[config.mk]
export PLATFORM = ihp-sg13g2
export DESIGN_NAME = keypad_digit_buf_flat
export DESIGN_NICKNAME = d
export VERILOG_FILES = /design/src/rtl/keypad_digit_buf_if.sv /design/src/rtl/keypad_digit_buf.sv /design/src/flat_wrapper.sv
export SDC_FILE = /design/constraint.sdc
export NUM_CORES = 1
export LEC_CHECK = 0
export ABC_AREA = 1
export BUFFER_PORTS_ARGS = -buffer_cell sg13g2_buf_2
export CORE_MARGIN = 35
export CORE_UTILIZATION = 35
export CTS_CLUSTER_DIAMETER = 60
export DETAILED_ROUTE_END_ITERATION = 16
export PLACE_DENSITY_LB_ADDON = 0.08
export SYNTH_ARGS = -nofsm -noshare
export SYNTH_HDL_FRONTEND = slang
export SYNTH_SLANG_ARGS = --single-unit
[constraint.sdc]
create_clock -name clk -period 3.7 [get_ports clk]
set_input_delay 0.74 -clock clk [delete_from_list [all_inputs] [get_ports clk]]
set_output_delay 0.74 -clock clk [all_outputs]
set_load 0.05 [all_outputs]
[src/rtl/keypad_digit_buf_if.sv]
// rtl/keypad_digit_buf_if.sv - scanner-side inputs and display-side outputs of the keypad digit buffer
//
// Bundles the keypad buffer's signals other than clock and reset.
// master: scanner/controller side (drives clear, valid, scan_data).
// slave : the buffer itself (drives digits, cursor, full, en, err).
//   clear      synchronous clear, same effect as reset
//   valid      scanner key-present level
//   scan_data  one-hot key code (bit0..8 = 1..9, bit9 = *, bit10 = 0, bit11 = #)
//   digits     NDIG BCD slots, slot i at [4i+3:4i]
//   cursor     current write position
//   full       cursor at its upper limit
//   en         sticky commit flag
//   err        one-cycle rejected-press pulse
interface keypad_digit_buf_if #(
    parameter int NDIG = 6,
    parameter int CW   = $clog2(NDIG + 1)
);
    logic                clear;
    logic                valid;
    logic [11:0]         scan_data;
    logic [4*NDIG-1:0]   digits;
    logic [CW-1:0]       cursor;
    logic                full;
    logic                en;
    logic                err;

    modport master (
        output clear, valid, scan_data,
        input  digits, cursor, full, en, err
    );

    modport slave (
        input  clear, valid, scan_data,
        output digits, cursor, full, en, err
    );
endinterface

[src/rtl/keypad_digit_buf.sv]
// rtl/keypad_digit_buf.sv - keypad digit-entry buffer with cursor / auto-advance modes
//
// Collects up to NDIG BCD digits from an edge-detected keypad press.
// AUTO_ADV=0: a digit overwrites the slot at the cursor, # moves the cursor on.
// AUTO_ADV=1: a digit is written and the cursor advances, # is backspace.
// * locks the entry (en) until reset or clear; any press while locked,
// any non-one-hot code, and any move past the cursor limits pulse err.
// NDIG must be at least 2.
//   clk   system clock, rising edge
//   rst   asynchronous active-low reset
//   bus   keypad_digit_buf_if slave modport (clear, valid, scan_data in;
//         digits, cursor, full, en, err out)
module keypad_digit_buf #(
    parameter int NDIG     = 6,
    parameter int AUTO_ADV = 0,
    parameter int CW       = $clog2(NDIG + 1)
) (
    input  logic                  clk,
    input  logic                  rst,
    keypad_digit_buf_if.slave     bus
);

    logic [4*NDIG-1:0] digits_q, digits_n;
    logic [CW-1:0]     cursor_q, cursor_n;
    logic              en_q, en_n;
    logic              err_q, err_n;
    logic              valid_q;

    logic              press;
    logic              onehot;
    logic              is_digit;
    logic              is_star;
    logic              is_hash;
    logic [3:0]        dval;

    logic              wr_en;
    logic [CW-1:0]     wr_idx;
    logic [3:0]        wr_val;

    assign press    = bus.valid & ~valid_q;
    assign onehot   = (bus.scan_data != 12'd0) &&
                      ((bus.scan_data & (bus.scan_data - 12'd1)) == 12'd0);
    assign is_star  = bus.scan_data[9];
    assign is_hash  = bus.scan_data[11];
    assign is_digit = (|bus.scan_data[8:0]) | bus.scan_data[10];

    // Bit 10 is the zero key, so leaving dval at 0 covers it.
    always_comb begin
        dval = 4'd0;
        for (int i = 0; i < 9; i++) begin
            if (bus.scan_data[i]) begin
                dval = 4'(i + 1);
            end
        end
    end

    always_comb begin
        cursor_n = cursor_q;
        en_n     = en_q;
        err_n    = 1'b0;
        wr_en    = 1'b0;
        wr_idx   = cursor_q;
        wr_val   = dval;

        if (press) begin
            if (!onehot || en_q) begin
                err_n = 1'b1;
            end else if (is_star) begin
                en_n = 1'b1;
            end else if (AUTO_ADV == 0) begin
                if (is_digit) begin
                    wr_en = 1'b1;
                end else if (is_hash && cursor_q < CW'(NDIG - 1)) begin
                    cursor_n = cursor_q + CW'(1);
                end else begin
                    err_n = 1'b1;
                end
            end else begin
                if (is_digit) begin
                    if (cursor_q < CW'(NDIG)) begin
                        wr_en    = 1'b1;
                        cursor_n = cursor_q + CW'(1);
                    end else begin
                        err_n = 1'b1;
                    end
                end else if (is_hash && cursor_q != CW'(0)) begin
                    // Backspace: step back and blank the slot just vacated.
                    wr_en    = 1'b1;
                    wr_idx   = cursor_q - CW'(1);
                    wr_val   = 4'd0;
                    cursor_n = cursor_q - CW'(1);
                end else begin
                    err_n = 1'b1;
                end
            end
        end
    end

    always_comb begin
        digits_n = digits_q;
        for (int i = 0; i < NDIG; i++) begin
            if (wr_en && wr_idx == CW'(i)) begin
                digits_n[4*i +: 4] = wr_val;
            end
        end
    end

    always_ff @(posedge clk or negedge rst) begin
        if (!rst) begin
            digits_q <= '0;
            cursor_q <= '0;
            en_q     <= 1'b0;
            err_q    <= 1'b0;
            valid_q  <= 1'b0;
        end else begin
            // valid_q keeps tracking valid through clear so a key held
            // across the clear is not seen as a fresh press afterwards.
            valid_q <= bus.valid;
            if (bus.clear) begin
                digits_q <= '0;
                cursor_q <= '0;
                en_q     <= 1'b0;
                err_q    <= 1'b0;
            end else begin
                digits_q <= digits_n;
                cursor_q <= cursor_n;
                en_q     <= en_n;
                err_q    <= err_n;
            end
        end
    end

    assign bus.digits = digits_q;
    assign bus.cursor = cursor_q;
    assign bus.en     = en_q;
    assign bus.err    = err_q;
    assign bus.full   = (AUTO_ADV != 0) ? (cursor_q == CW'(NDIG))
                                        : (cursor_q == CW'(NDIG - 1));

endmodule

[src/flat_wrapper.sv]
// flat-port wrapper written by rule: the top's interface ports become plain ports
module keypad_digit_buf_flat 
#(
    parameter int NDIG     = 6,
    parameter int AUTO_ADV = 0,
    parameter int CW       = $clog2(NDIG + 1)
)
  (clk, rst, bus_clear, bus_valid, bus_scan_data, bus_digits, bus_cursor, bus_full, bus_en, bus_err);
  keypad_digit_buf_if #(.NDIG(NDIG), .CW(CW)) bus_i ();
  input  logic clk;
  input  logic rst;
  input wire logic [$bits(bus_i.clear)-1:0] bus_clear;
  input wire logic [$bits(bus_i.valid)-1:0] bus_valid;
  input wire logic [$bits(bus_i.scan_data)-1:0] bus_scan_data;
  output wire logic [$bits(bus_i.digits)-1:0] bus_digits;
  output wire logic [$bits(bus_i.cursor)-1:0] bus_cursor;
  output wire logic [$bits(bus_i.full)-1:0] bus_full;
  output wire logic [$bits(bus_i.en)-1:0] bus_en;
  output wire logic [$bits(bus_i.err)-1:0] bus_err;
  assign bus_i.clear = bus_clear;
  assign bus_i.valid = bus_valid;
  assign bus_i.scan_data = bus_scan_data;
  assign bus_digits = bus_i.digits;
  assign bus_cursor = bus_i.cursor;
  assign bus_full = bus_i.full;
  assign bus_en = bus_i.en;
  assign bus_err = bus_i.err;
  keypad_digit_buf #(.NDIG(NDIG), .AUTO_ADV(AUTO_ADV), .CW(CW)) u_core (.clk(clk), .rst(rst), .bus(bus_i));
endmodule
[ihp-sg13g2_excerpts/config.mk]
# Excerpt of ihp-sg13g2/config.mk
# A value set with ?= is a default, which the design's own settings replace.
export DONT_USE_CELLS += \
sg13g2_lgcp_1 \
sg13g2_sighold \
sg13g2_slgcp_1 \
sg13g2_dfrbp_2
export IO_PLACER_V ?= Metal2
export IO_PLACER_H ?= Metal3
export CORE_MARGIN ?= 17.5
export PLACE_DENSITY ?= 0.65
export MIN_ROUTING_LAYER    ?= Metal2
export MAX_ROUTING_LAYER    ?= Metal5
[ihp-sg13g2_excerpts/tech.lef]
# Excerpt of ihp-sg13g2/lef/sg13g2_tech.lef
LAYER Metal2
  TYPE ROUTING ;
  DIRECTION VERTICAL ;
  PITCH 0.48 ;
  WIDTH 0.20 ;
END Metal2
LAYER Metal3
  TYPE ROUTING ;
  DIRECTION HORIZONTAL ;
  PITCH 0.42 ;
  WIDTH 0.20 ;
END Metal3
LAYER Metal4
  TYPE ROUTING ;
  DIRECTION VERTICAL ;
  PITCH 0.48 ;
  WIDTH 0.20 ;
END Metal4
LAYER Metal5
  TYPE ROUTING ;
  DIRECTION HORIZONTAL ;
  PITCH 0.42 ;
  WIDTH 0.20 ;
END Metal5
# Excerpt of ihp-sg13g2/lef/sg13g2_stdcell.lef
SITE CoreSite
  CLASS CORE ;
  SIZE 0.48 BY 3.78 ;
END CoreSite
[ihp-sg13g2_excerpts/setRC.tcl]
# Excerpt of ihp-sg13g2/setRC.tcl
# kohm/um and pF/um, for estimates until the routed wires are extracted.
set_layer_rc -layer Metal2 -resistance 2.53519E-03 -capacitance 1.69121E-04
set_layer_rc -layer Metal3 -resistance 1.54329E-03 -capacitance 1.82832E-04
set_layer_rc -layer Metal4 -resistance 6.31424E-04 -capacitance 1.66454E-04
set_layer_rc -layer Metal5 -resistance 6.84051E-04 -capacitance 8.57431E-05
set_wire_rc -signal -resistance 2.07259E-03 -capacitance 1.73072E-04
set_wire_rc -clock -resistance 2.48603E-03 -capacitance 1.44812E-04
[ihp-sg13g2_excerpts/cells.lib]
/* An excerpt, not the whole library; the values are those that the flow read. It holds, for a
   selection of cell families, the type with the most total area after synthesis (run 1). It also
   covers part of the worst setup path after synthesis (run 1). Delay tables are given for some arcs
   of that path, cut to the rows and columns near its slews and loads. Where several tables fit an
   arc's edges, the slowest sets its delay; tables that set no delay on this path are left out.
   Further tables are examples, with their first few index points only. Other cells, attributes and
   tables are omitted. */
/* ihp-sg13g2/lib/sg13g2_stdcell_typ_1p20V_25C.lib */
library (sg13g2_stdcell_typ_1p20V_25C) {
  delay_model : table_lookup;
  capacitive_load_unit (1,pf);
  leakage_power_unit : "1pW";
  time_unit : "1ns";
  voltage_unit : "1V";
  nom_temperature : 25;
  nom_voltage : 1.2;
  operating_conditions (sg13g2_stdcell_typ_1p20V_25C) {
    process : 1;
    temperature : 25;
    voltage : 1.2;
  }
  lu_table_template (TIMING_DELAY_7x7ds1) {
    variable_1 : input_net_transition;
    variable_2 : total_output_net_capacitance;
  }
  power_lut_template (passive_POWER_7x1ds1) {
    variable_1 : input_transition_time;
  }
  cell (sg13g2_buf_8) {
    area : 23.5872;
    pin (X) {
      direction : "output";
      function : "A";
      timing () {
        related_pin : "A";
        timing_sense : positive_unate;
        timing_type : combinational;
        cell_rise (TIMING_DELAY_7x7ds1) {
          index_1 ("0.0186, 0.0966, 0.174");
          index_2 ("0.001, 0.1872");
          values ( \
            "0.0558704, 0.128711", \
            "0.0936785, 0.167695", \
            "0.118276, 0.194256" \
          );
        }
      }
    }
    pin (A) {
      direction : "input";
      capacitance : 0.00856578;
    }
  }
  cell (sg13g2_dfrbpq_1) {
    area : 48.9888;
    cell_leakage_power : 510.516;
    pin (Q) {
      direction : "output";
      function : "IQ";
    }
    pin (CLK) {
      direction : "input";
      capacitance : 0.00276968;
      internal_power () {
        rise_power (passive_POWER_7x1ds1) {
          index_1 ("0.0186, 0.0966, 0.174");
          values ( \
            "0.0110468, 0.0106605, 0.0106869" \
          );
        }
      }
    }
    pin (D) {
      direction : "input";
      capacitance : 0.00141962;
    }
    pin (RESET_B) {
      direction : "input";
      capacitance : 0.00508666;
    }
    ff (IQ,IQN) {
      clear : "RESET_B'";
      clocked_on : "CLK";
      next_state : "D";
    }
  }
  cell (sg13g2_inv_1) {
    area : 5.4432;
    cell_leakage_power : 63.0032;
    pin (Y) {
      direction : "output";
      function : "!(A)";
    }
    pin (A) {
      direction : "input";
      capacitance : 0.00286745;
    }
  }
  cell (sg13g2_nand2_1) {
    area : 7.2576;
    pin (Y) {
      direction : "output";
      function : "!(A*B)";
      timing () {
        related_pin : "A";
        timing_sense : negative_unate;
        timing_type : combinational;
        cell_rise (TIMING_DELAY_7x7ds1) {
          index_1 ("0.0186, 0.0966, 0.174");
          index_2 ("0.001, 0.0234");
          values ( \
            "0.022718, 0.0868603", \
            "0.0437056, 0.129513", \
            "0.0541793, 0.163308" \
          );
        }
      }
    }
    pin (A) {
      direction : "input";
      capacitance : 0.00288593;
    }
    pin (B) {
      direction : "input";
      capacitance : 0.00297812;
    }
  }
  cell (sg13g2_nand3_1) {
    area : 9.072;
    cell_leakage_power : 87.1848;
    pin (Y) {
      direction : "output";
      function : "!(A*B*C)";
    }
    pin (A) {
      direction : "input";
      capacitance : 0.00287977;
    }
    pin (B) {
      direction : "input";
      capacitance : 0.00300949;
    }
    pin (C) {
      direction : "input";
      capacitance : 0.00297917;
    }
  }
  cell (sg13g2_nor3_2) {
    area : 16.3296;
    pin (Y) {
      direction : "output";
      function : "!(A+B+C)";
      timing () {
        related_pin : "B";
        timing_sense : negative_unate;
        timing_type : combinational;
        cell_rise (TIMING_DELAY_7x7ds1) {
          index_1 ("0.0186, 0.0966");
          index_2 ("0.001, 0.0468");
          values ( \
            "0.0646975, 0.269395", \
            "0.0892436, 0.298488" \
          );
        }
      }
    }
    pin (A) {
      direction : "input";
      capacitance : 0.00575969;
    }
    pin (B) {
      direction : "input";
      capacitance : 0.0057518;
    }
    pin (C) {
      direction : "input";
      capacitance : 0.00557185;
    }
  }
  cell (sg13g2_o21ai_1) {
    area : 9.072;
    cell_leakage_power : 126.64;
    pin (Y) {
      direction : "output";
      function : "!((A1+A2)*B1)";
      timing () {
        related_pin : "B1";
        timing_sense : negative_unate;
        timing_type : combinational;
        when : "(!A1 * A2)";
        cell_fall (TIMING_DELAY_7x7ds1) {
          index_1 ("0.0186, 0.0966, 0.174");
          index_2 ("0.001, 0.0234, 0.039");
          values ( \
            "0.0305325, 0.125421, 0.189685", \
            "0.0513187, 0.164905, 0.230136", \
            "0.0623565, 0.198658, 0.268314" \
          );
        }
      }
    }
    pin (A1) {
      direction : "input";
      capacitance : 0.00337155;
    }
    pin (A2) {
      direction : "input";
      capacitance : 0.0033406;
    }
    pin (B1) {
      direction : "input";
      capacitance : 0.00320963;
    }
  }
}
======== Cells and area after synthesis (run 1), for the excerpt's cell types ========
cells by type
  cell type         count  total area (µm²)
  dfrbpq_1          30     1469.7
  nand3_1           37     335.7
  o21ai_1           26     235.9
  nand2_1           17     123.4
  inv_1             19     103.4
  nor3_2            2      32.7
  buf_8             1      23.6
  other types (12)  51     482.6
  all cells         183    2806.9

======== Slew, load and delay along the worst setup path after synthesis (run 1) ========
No wires, ideal clock.
launch
  kind .................................... input-to-reg
  arrival at the input port ............... 0.7400 ns
arc by arc
  cell type  pins     edges         input transition (ns)  output load (pF)  cell delay (ns)
  nor2_2     A -> Y   fall -> rise  0.0000                 0.0217            0.0941
  inv_2      A -> Y   rise -> fall  0.1049                 0.0058            0.0441
  nor3_2     B -> Y   fall -> rise  0.0297                 0.0088            0.1032
  nand3_1    A -> Y   rise -> fall  0.0939                 0.0057            0.0994
  nand2_1    A -> Y   fall -> rise  0.0825                 0.0031            0.0476
  nand3_1    B -> Y   rise -> fall  0.0363                 0.0058            0.0889
  nor2_2     A -> Y   fall -> rise  0.0775                 0.0116            0.0914
  buf_8      A -> X   rise -> rise  0.0708                 0.0293            0.0923
  nand3_1    A -> Y   rise -> fall  0.0303                 0.0036            0.0634
  buf_4      A -> X   fall -> fall  0.1363                 0.0244            0.1292
  nand3_1    A -> Y   fall -> rise  0.0374                 0.0033            0.0384
  o21ai_1    B1 -> Y  rise -> fall  0.0616                 0.0014            0.0440
end of the path
  arrival time ............................ 1.6761 ns
  data required time ...................... 3.5765 ns
  slack ................................... 1.9004 ns

==> results of run 1 <==
[worst min-delay path, cell delays in order (launching register included)]
cell and delay [ns]:
dfrbpq_1 0.18, nand3_1 0.04, o21ai_1 0.05
[cell type report]
cell class | instances | area, µm² | share of cell area [%]
Timing Repair Buffer | 54 | 474 | 14.3
Multi-Input combinational cell | 125 | 1120 | 33.7
Sequential cell | 30 | 1470 | 44.4
Inverter | 20 | 111 | 3.34
Clock buffer | 9 | 131 | 3.95
Clock inverter | 2 | 10.9 | 0.329
[power by group through the flow]
stage               Combinational, mW  Sequential [mW]  Clock [mW]
floorplan                      0.0133            0.444           0
global placement               0.0319            0.443           0
detailed placement             0.0326            0.443           0
CTS                            0.0327            0.438       0.172
global route                   0.0358            0.438       0.184
finish                         0.0324            0.439       0.169
[flip-flops by register name, summed over array words and instances (netlist names)]
signal and cells:
u_core.bus.cursor 3, u_core.bus.digits 24, u_core.bus.en 1, u_core.bus.err 1
u_core.valid_q 1
[layout by cell type, fill, tap and decap left out]
| cell type | synthesis | routed |
|---|---|---|
| a21oi_1 | 11 | 11 |
| and2_1 | 1 | 1 |
| buf_1 | 2 | 9 |
| buf_2 | 0 | 45 |
| buf_4 | 5 | 9 |
| dfrbpq_1 | 30 | 30 |
| inv_1 | 19 | 21 |
| inv_2 | 1 | 1 |
| nand2_1 | 17 | 17 |
| nand2_2 | 1 | 1 |
| nand3_1 | 37 | 37 |
| nand4_1 | 4 | 4 |
| nor2_1 | 12 | 12 |
| nor2_2 | 3 | 3 |
| nor3_1 | 9 | 9 |
| nor3_2 | 2 | 2 |
| o21ai_1 | 26 | 26 |
| or2_1 | 1 | 1 |
| xnor2_1 | 1 | 1 |
[metal layers]
metal   global-route usage (%)  routed length, µm
Metal5                       0                  0
Metal4                       0                 52
Metal3                    6.52               3270
Metal2                    7.95               3490
[cells in the mapped netlist]
library cell / count / area share, %
a21oi_1: 11 / 3.6
and2_1: 1 / 0.32
buf_1: 2 / 0.52
buf_4: 5 / 2.6
buf_8: 1 / 0.84
dfrbpq_1: 30 / 52
inv_1: 19 / 3.7
inv_2: 1 / 0.26
nand2_1: 17 / 4.4
nand2_2: 1 / 0.39
nand3_1: 37 / 12
nand4_1: 4 / 1.6
nor2_1: 12 / 3.1
nor2_2: 3 / 1.2
nor3_1: 9 / 2.9
nor3_2: 2 / 1.2
o21ai_1: 26 / 8.4
or2_1: 1 / 0.32
xnor2_1: 1 / 0.52
[logic make-up (layout without fill, tap and decap cells)]
group	count (synthesis)	in the layout	share of synthesized area, %
XOR/XNOR	1	1	0.517
flip-flops	30	30	52.4
buffers and inverters	28	85	7.89
AND/OR/NAND/NOR	87	87	27.3
AO/OA/AOI/OAI	37	37	12.0
[worst min path at each step]
stage                                      startpoint                           endpoint  slack (ns)
floorplan                    u_core.valid_q$_DFF_PN0_           u_core.bus.err$_DFF_PN0_        0.30
global placement    u_core.bus.digits[12]$_DFFE_PN0P_  u_core.bus.digits[12]$_DFFE_PN0P_        0.29
detailed placement   u_core.bus.digits[9]$_DFFE_PN0P_   u_core.bus.digits[9]$_DFFE_PN0P_        0.29
CTS                  u_core.bus.digits[1]$_DFFE_PN0P_   u_core.bus.digits[1]$_DFFE_PN0P_        0.30
global route         u_core.bus.digits[1]$_DFFE_PN0P_   u_core.bus.digits[1]$_DFFE_PN0P_        0.32
finish               u_core.bus.digits[9]$_DFFE_PN0P_   u_core.bus.digits[9]$_DFFE_PN0P_        0.30
==> flow_metrics.tcl, run 1 <==
set metrics [dict create \
    status "finished clean" \
    drt_iter0_drc 98 \
    n_fill_cell 481 \
    die-height_um 160 \
    cp_slowest_cell "nand3_1" \
    slowest_delay_ns 0.34 \
    taps 0 \
    worstHoldPathType "reg2reg" \
    hold_buffers 0 \
    max_freq_mhz 476 \
    drv_fanout 0 \
    p_total_mw 0.640 \
    routed_wl_um 6810 \
    port_buffers 45 \
    drv_cap 0 \
    p_per_area_nw_per_um2 193 \
    drive_above_1_share_pct 25.4 \
    synth_area_per_cell_um2 15.3 \
    ys_seq_area_share_pct 52.4 \
    worst_slack_ns 1.60 \
    worstPathArrival_ns 2.18 \
    ff2ff_path_depth 10 \
    ys_ff_latch 30 \
    path_class "in2reg" \
    worstSetupStartpointType "input pin" \
    synth_area_um2 2810 \
    cts_made_buffers 9 \
    ios 46 \
    combPwrFrac_pct 5.1 \
    reg2reg_to "u_core.bus.digits[6]$_DFFE_PN0P_" \
    slew_viol_final 0 \
    p_clk_share_pct 26.4 \
    syn_inst 183 \
    die_w_um 160 \
    root_buffer "buf_4" \
    required_ns 3.77 \
    drtAntennaViolNets 0 \
    worst-path-max-fanout 8 \
    num_rows 22 \
    synth_cell_type_count 19 \
    netSwitchingFraction_pct 15.8 \
    cp_common_cell "nand3_1" \
    cts.sinks 30 \
    place_hpwl_um 5610 \
    fin_cells 240 \
    crit_path_end_kind "flop" \
    path_clk_slew_ns 0.04 \
    grt_start_max_net_pins 9 \
    internal-power_mw 0.539 \
    reg2reg_from "u_core.bus.en$_DFFE_PN0P_" \
    syn_nets 199 \
    crit_cells 11 \
    postCtsSetupRepairBufs 0 \
    dr.pass1.iters 4 \
    hold_slack_ns 0.301 \
    fin_util_pct 44.6 \
    final_area_um2 3310 \
    rsz0062_at_grt "false" \
    post_cts_resized 0 \
    grt_pass1_wl_um 10000 \
    relSlewSlack_pct 86.0 \
    p_sw_mw 0.101 \
    seqPwrFrac_pct 68.5 \
    hold_depth 2 \
    path_buf_inv 3 \
    final.setup.tns_ns 0 \
    fin_worst_skew_ns 0.00812 \
    max-vdd-ir-drop_v 0.00127 \
    dp_slack_ns 1.41 \
    nets 256 \
    drc 0 \
    path_delay_family "simple AND/OR/NAND/NOR gates" \
    r2r_slack_ns 2.18 \
    tritoncts "done" \
    clk_path_buf_depth 2 \
    hold_viol_final 0 \
    gp_congestion 0.521 \
    path_cells "buf_2 -> nor2_2 -> inv_2 -> nor3_2 -> nand3_1 -> nand2_1 -> nand3_1 -> nor2_2 -> buf_1 -> nand3_1 -> o21ai_1" \
    endpoint "u_core.bus.digits[6]$_DFFE_PN0P_" \
    worstMarginPinSlew_ns 0.352 \
    antenna_found_initial 0 \
    grt_pass1_vias 1482 \
    ys_warn_count 1 \
    finalSetupViolations 0 \
    grt.total_usage_pct 3.58 \
    min_period_ns 2.10 \
    die-area_um2 25500 \
    globalRouteOverflowTotal 0 \
    num_antenna_cells 0 \
    finalCritPeriodShare_pct 56.8 \
    core_area_um2 7420 \
    dp_cells 229 \
    drt-wirelength-per-cell_um 28.4 \
    htree_levels 3 \
    syn2layout_area_growth_pct 18.0 \
    post_drt_via_cell_ratio 6.05 \
    leakagePower_nw 265 \
    initial_utilization_pct 37.8 \
    dpl_cell_area_um2 3170 \
    clock_latency_ns 0.22 \
    vias 1451 \
    startpoint "bus_scan_data[4]" \
]
No activity file was read; power rests on OpenSTA's default activity.
==> run 2, diff against run 1 <==
==> constraint.sdc (replaced) <==
create_clock -name clk -period 1.8 [get_ports clk]
set_input_delay 0.36 -clock clk [delete_from_list [all_inputs] [get_ports clk]]
set_output_delay 0.36 -clock clk [all_outputs]
set_load 0.05 [all_outputs]
==> run 2 against run 1 <==
Against the previous run: setup slack lost 1.3 ns; register-to-register slack lost 1.7 ns; final cell count grew 2.1%; largest cell class unchanged; sequential power grew 110%; die area is the same; clock-buffer cell count is the same; design area grew 1.1%; via count grew 2.5%; combinational power grew 110%.
==> flow_metrics.tcl, run 2 (synthesized netlist as in run 1, its figures left out) <==
set metrics [dict create \
    die-area_um2 25500 \
    reg2reg_from "u_core.bus.cursor[1]$_DFFE_PN0P_" \
    clock_latency_ns 0.22 \
    htree_levels 3 \
    hold_viol_final 0 \
    startpoint "bus_scan_data[4]" \
    worstHoldPathType "in2reg" \
    wl_metal4_um 70 \
    die_w_um 160 \
    dr.pass1.iters 4 \
    cts.sinks 30 \
    taps 0 \
    finalSetupViolations 0 \
    largest_reg_flops 24 \
    final_common_cell "buf_2" \
    fin_util_pct 45.1 \
    post_cts_resized 0 \
    dr_wl_metal3_um 3450 \
    grt_pass1_wl_um 11000 \
    slew_viol_final 0 \
    fin_worst_skew_ns 0.00404 \
    dp_slack_ns 0.0855 \
    worstSetupStartpointType "input pin" \
    path_class "in2reg" \
    drt-wirelength-per-cell_um 29.4 \
    num_antenna_cells 0 \
    worstMarginPinSlew_ns 0.275 \
    drive_above_1_share_pct 24.9 \
    root_buffer "buf_4" \
    leakagePower_nw 263 \
    num_rows 22 \
    globalRouteOverflowTotal 0 \
    drtAntennaViolNets 0 \
    grt.total_usage_pct 3.94 \
    relSlewSlack_pct 89.0 \
    rsz0062_at_grt "false" \
    drv_fanout 0 \
    drt-metal2-wl_um 3680 \
    place_hpwl_um 5710 \
    min_period_ns 1.52 \
    ff2ff_path_depth 8 \
    core_area_um2 7420 \
    finalCritPeriodShare_pct 84.5 \
    tritoncts "done" \
    vias 1487 \
    postCtsSetupRepairBufs 0 \
    syn2layout_area_growth_pct 19.3 \
    drc 0 \
    hold_buffers 0 \
    drv_cap 0 \
    status "finished clean" \
    grt_pass1_vias 1558 \
    initial_utilization_pct 37.8 \
    post_drt_via_cell_ratio 6.07 \
    crit_path_end_kind "flop" \
    r2r_slack_ns 0.46 \
    die-height_um 160 \
    nets 261 \
    required_ns 1.90 \
    hold_depth 1 \
    antenna_found_initial 0 \
    p_per_area_nw_per_um2 392 \
    routed_wl_um 7210 \
    worst_slack_ns 0.279 \
    worstPathArrival_ns 1.62 \
    worstHoldStart "bus_valid" \
    path_clk_slew_ns 0.04 \
    grt_start_max_net_pins 9 \
    port_buffers 45 \
    clk_path_buf_depth 2 \
    slowest_delay_ns 0.15 \
    path_cells "buf_2 -> nor2_2 -> inv_2 -> nor3_2 -> nand3_1 -> nand2_1 -> nand3_1 -> nor2_2 -> buf_1 -> nand2_1 -> nor2_2 -> nand3_1 -> nand2_1" \
    n_fill_cell 481 \
    gp_congestion 0.523 \
    max-vdd-ir-drop_v 0.00213 \
    cp_slowest_cell "nor2_2" \
    final.setup.tns_ns 0 \
    max_freq_mhz 657 \
    ios 46 \
    cts_made_buffers 9 \
    worst-path-max-fanout 8 \
    reg2reg_to "u_core.bus.cursor[2]$_DFFE_PN0P_" \
    drt_iter0_drc 125 \
    endpoint "u_core.bus.digits[2]$_DFFE_PN0P_" \
    mostFrequentLayoutCells "45 x buf_2, 37 x nand3_1, 30 x dfrbpq_1" \
]
==> run 2: cell count changes in the layout (fill, tap and decap cells not counted) <==
cell   previous run  this run
buf_1             9        14
==> run 2: worst min-delay path by stage <==
stage | slack [ns] | end
after floorplan | 0.30 | u_core.bus.err$_DFF_PN0_
after global placement | 0.29 | u_core.bus.digits[12]$_DFFE_PN0P_
after detailed placement | 0.29 | u_core.bus.digits[2]$_DFFE_PN0P_
after CTS | 0.24 | u_core.valid_q$_DFF_PN0_
after global routing | 0.22 | u_core.valid_q$_DFF_PN0_
final | 0.25 | u_core.valid_q$_DFF_PN0_
==> run 2: layer usage <==
metal / global-route usage, % / vias up / part of all wire (%)
Metal3: 6.85 / 22 / 48
Metal2: 9.12 / 690 / 51
Metal4: 0 / 2 / 0.97
Metal1: - / 773 / -
Metal5: 0 / - / 0.097
==> run 2: metrics by stage <==
step	std cells	power [mW]	area (µm²)	hold slack (ns)
6_report	245	1.31	3350	0.249
5_1_grt	245	1.35	3350	0.223
4_1_cts	245	1.32	3350	0.238
3_5_place_dp	234	0.979	3210	0.288
3_3_place_gp	234	0.978	3210	0.286
2_1_floorplan	183	0.941	2810	0.296
==> run 2: worst max-delay path, delay by kind of cell <==
| kind | cells | cell delay (ns) |
|---|---|---|
| buffers and inverters | 3 | 0.25 |
| AND/OR/NAND/NOR | 10 | 1.02 |
==> run 2: area by class of cell <==
cell class	count	area, µm²	area share (%)
Multi-Input combinational cell	125	1120	33.3
Inverter	20	111	3.31
Clock inverter	2	10.9	0.325
Timing Repair Buffer	59	510	15.2
Clock buffer	9	131	3.90
Sequential cell	30	1470	43.9
==> run 2: power by group <==
group	internal, mW	total [mW]	switching (mW)
sequential	0.901	0.902	0.000224
combinational	0.0198	0.0677	0.0479
clock	0.186	0.342	0.157
total	1.11	1.31	0.205
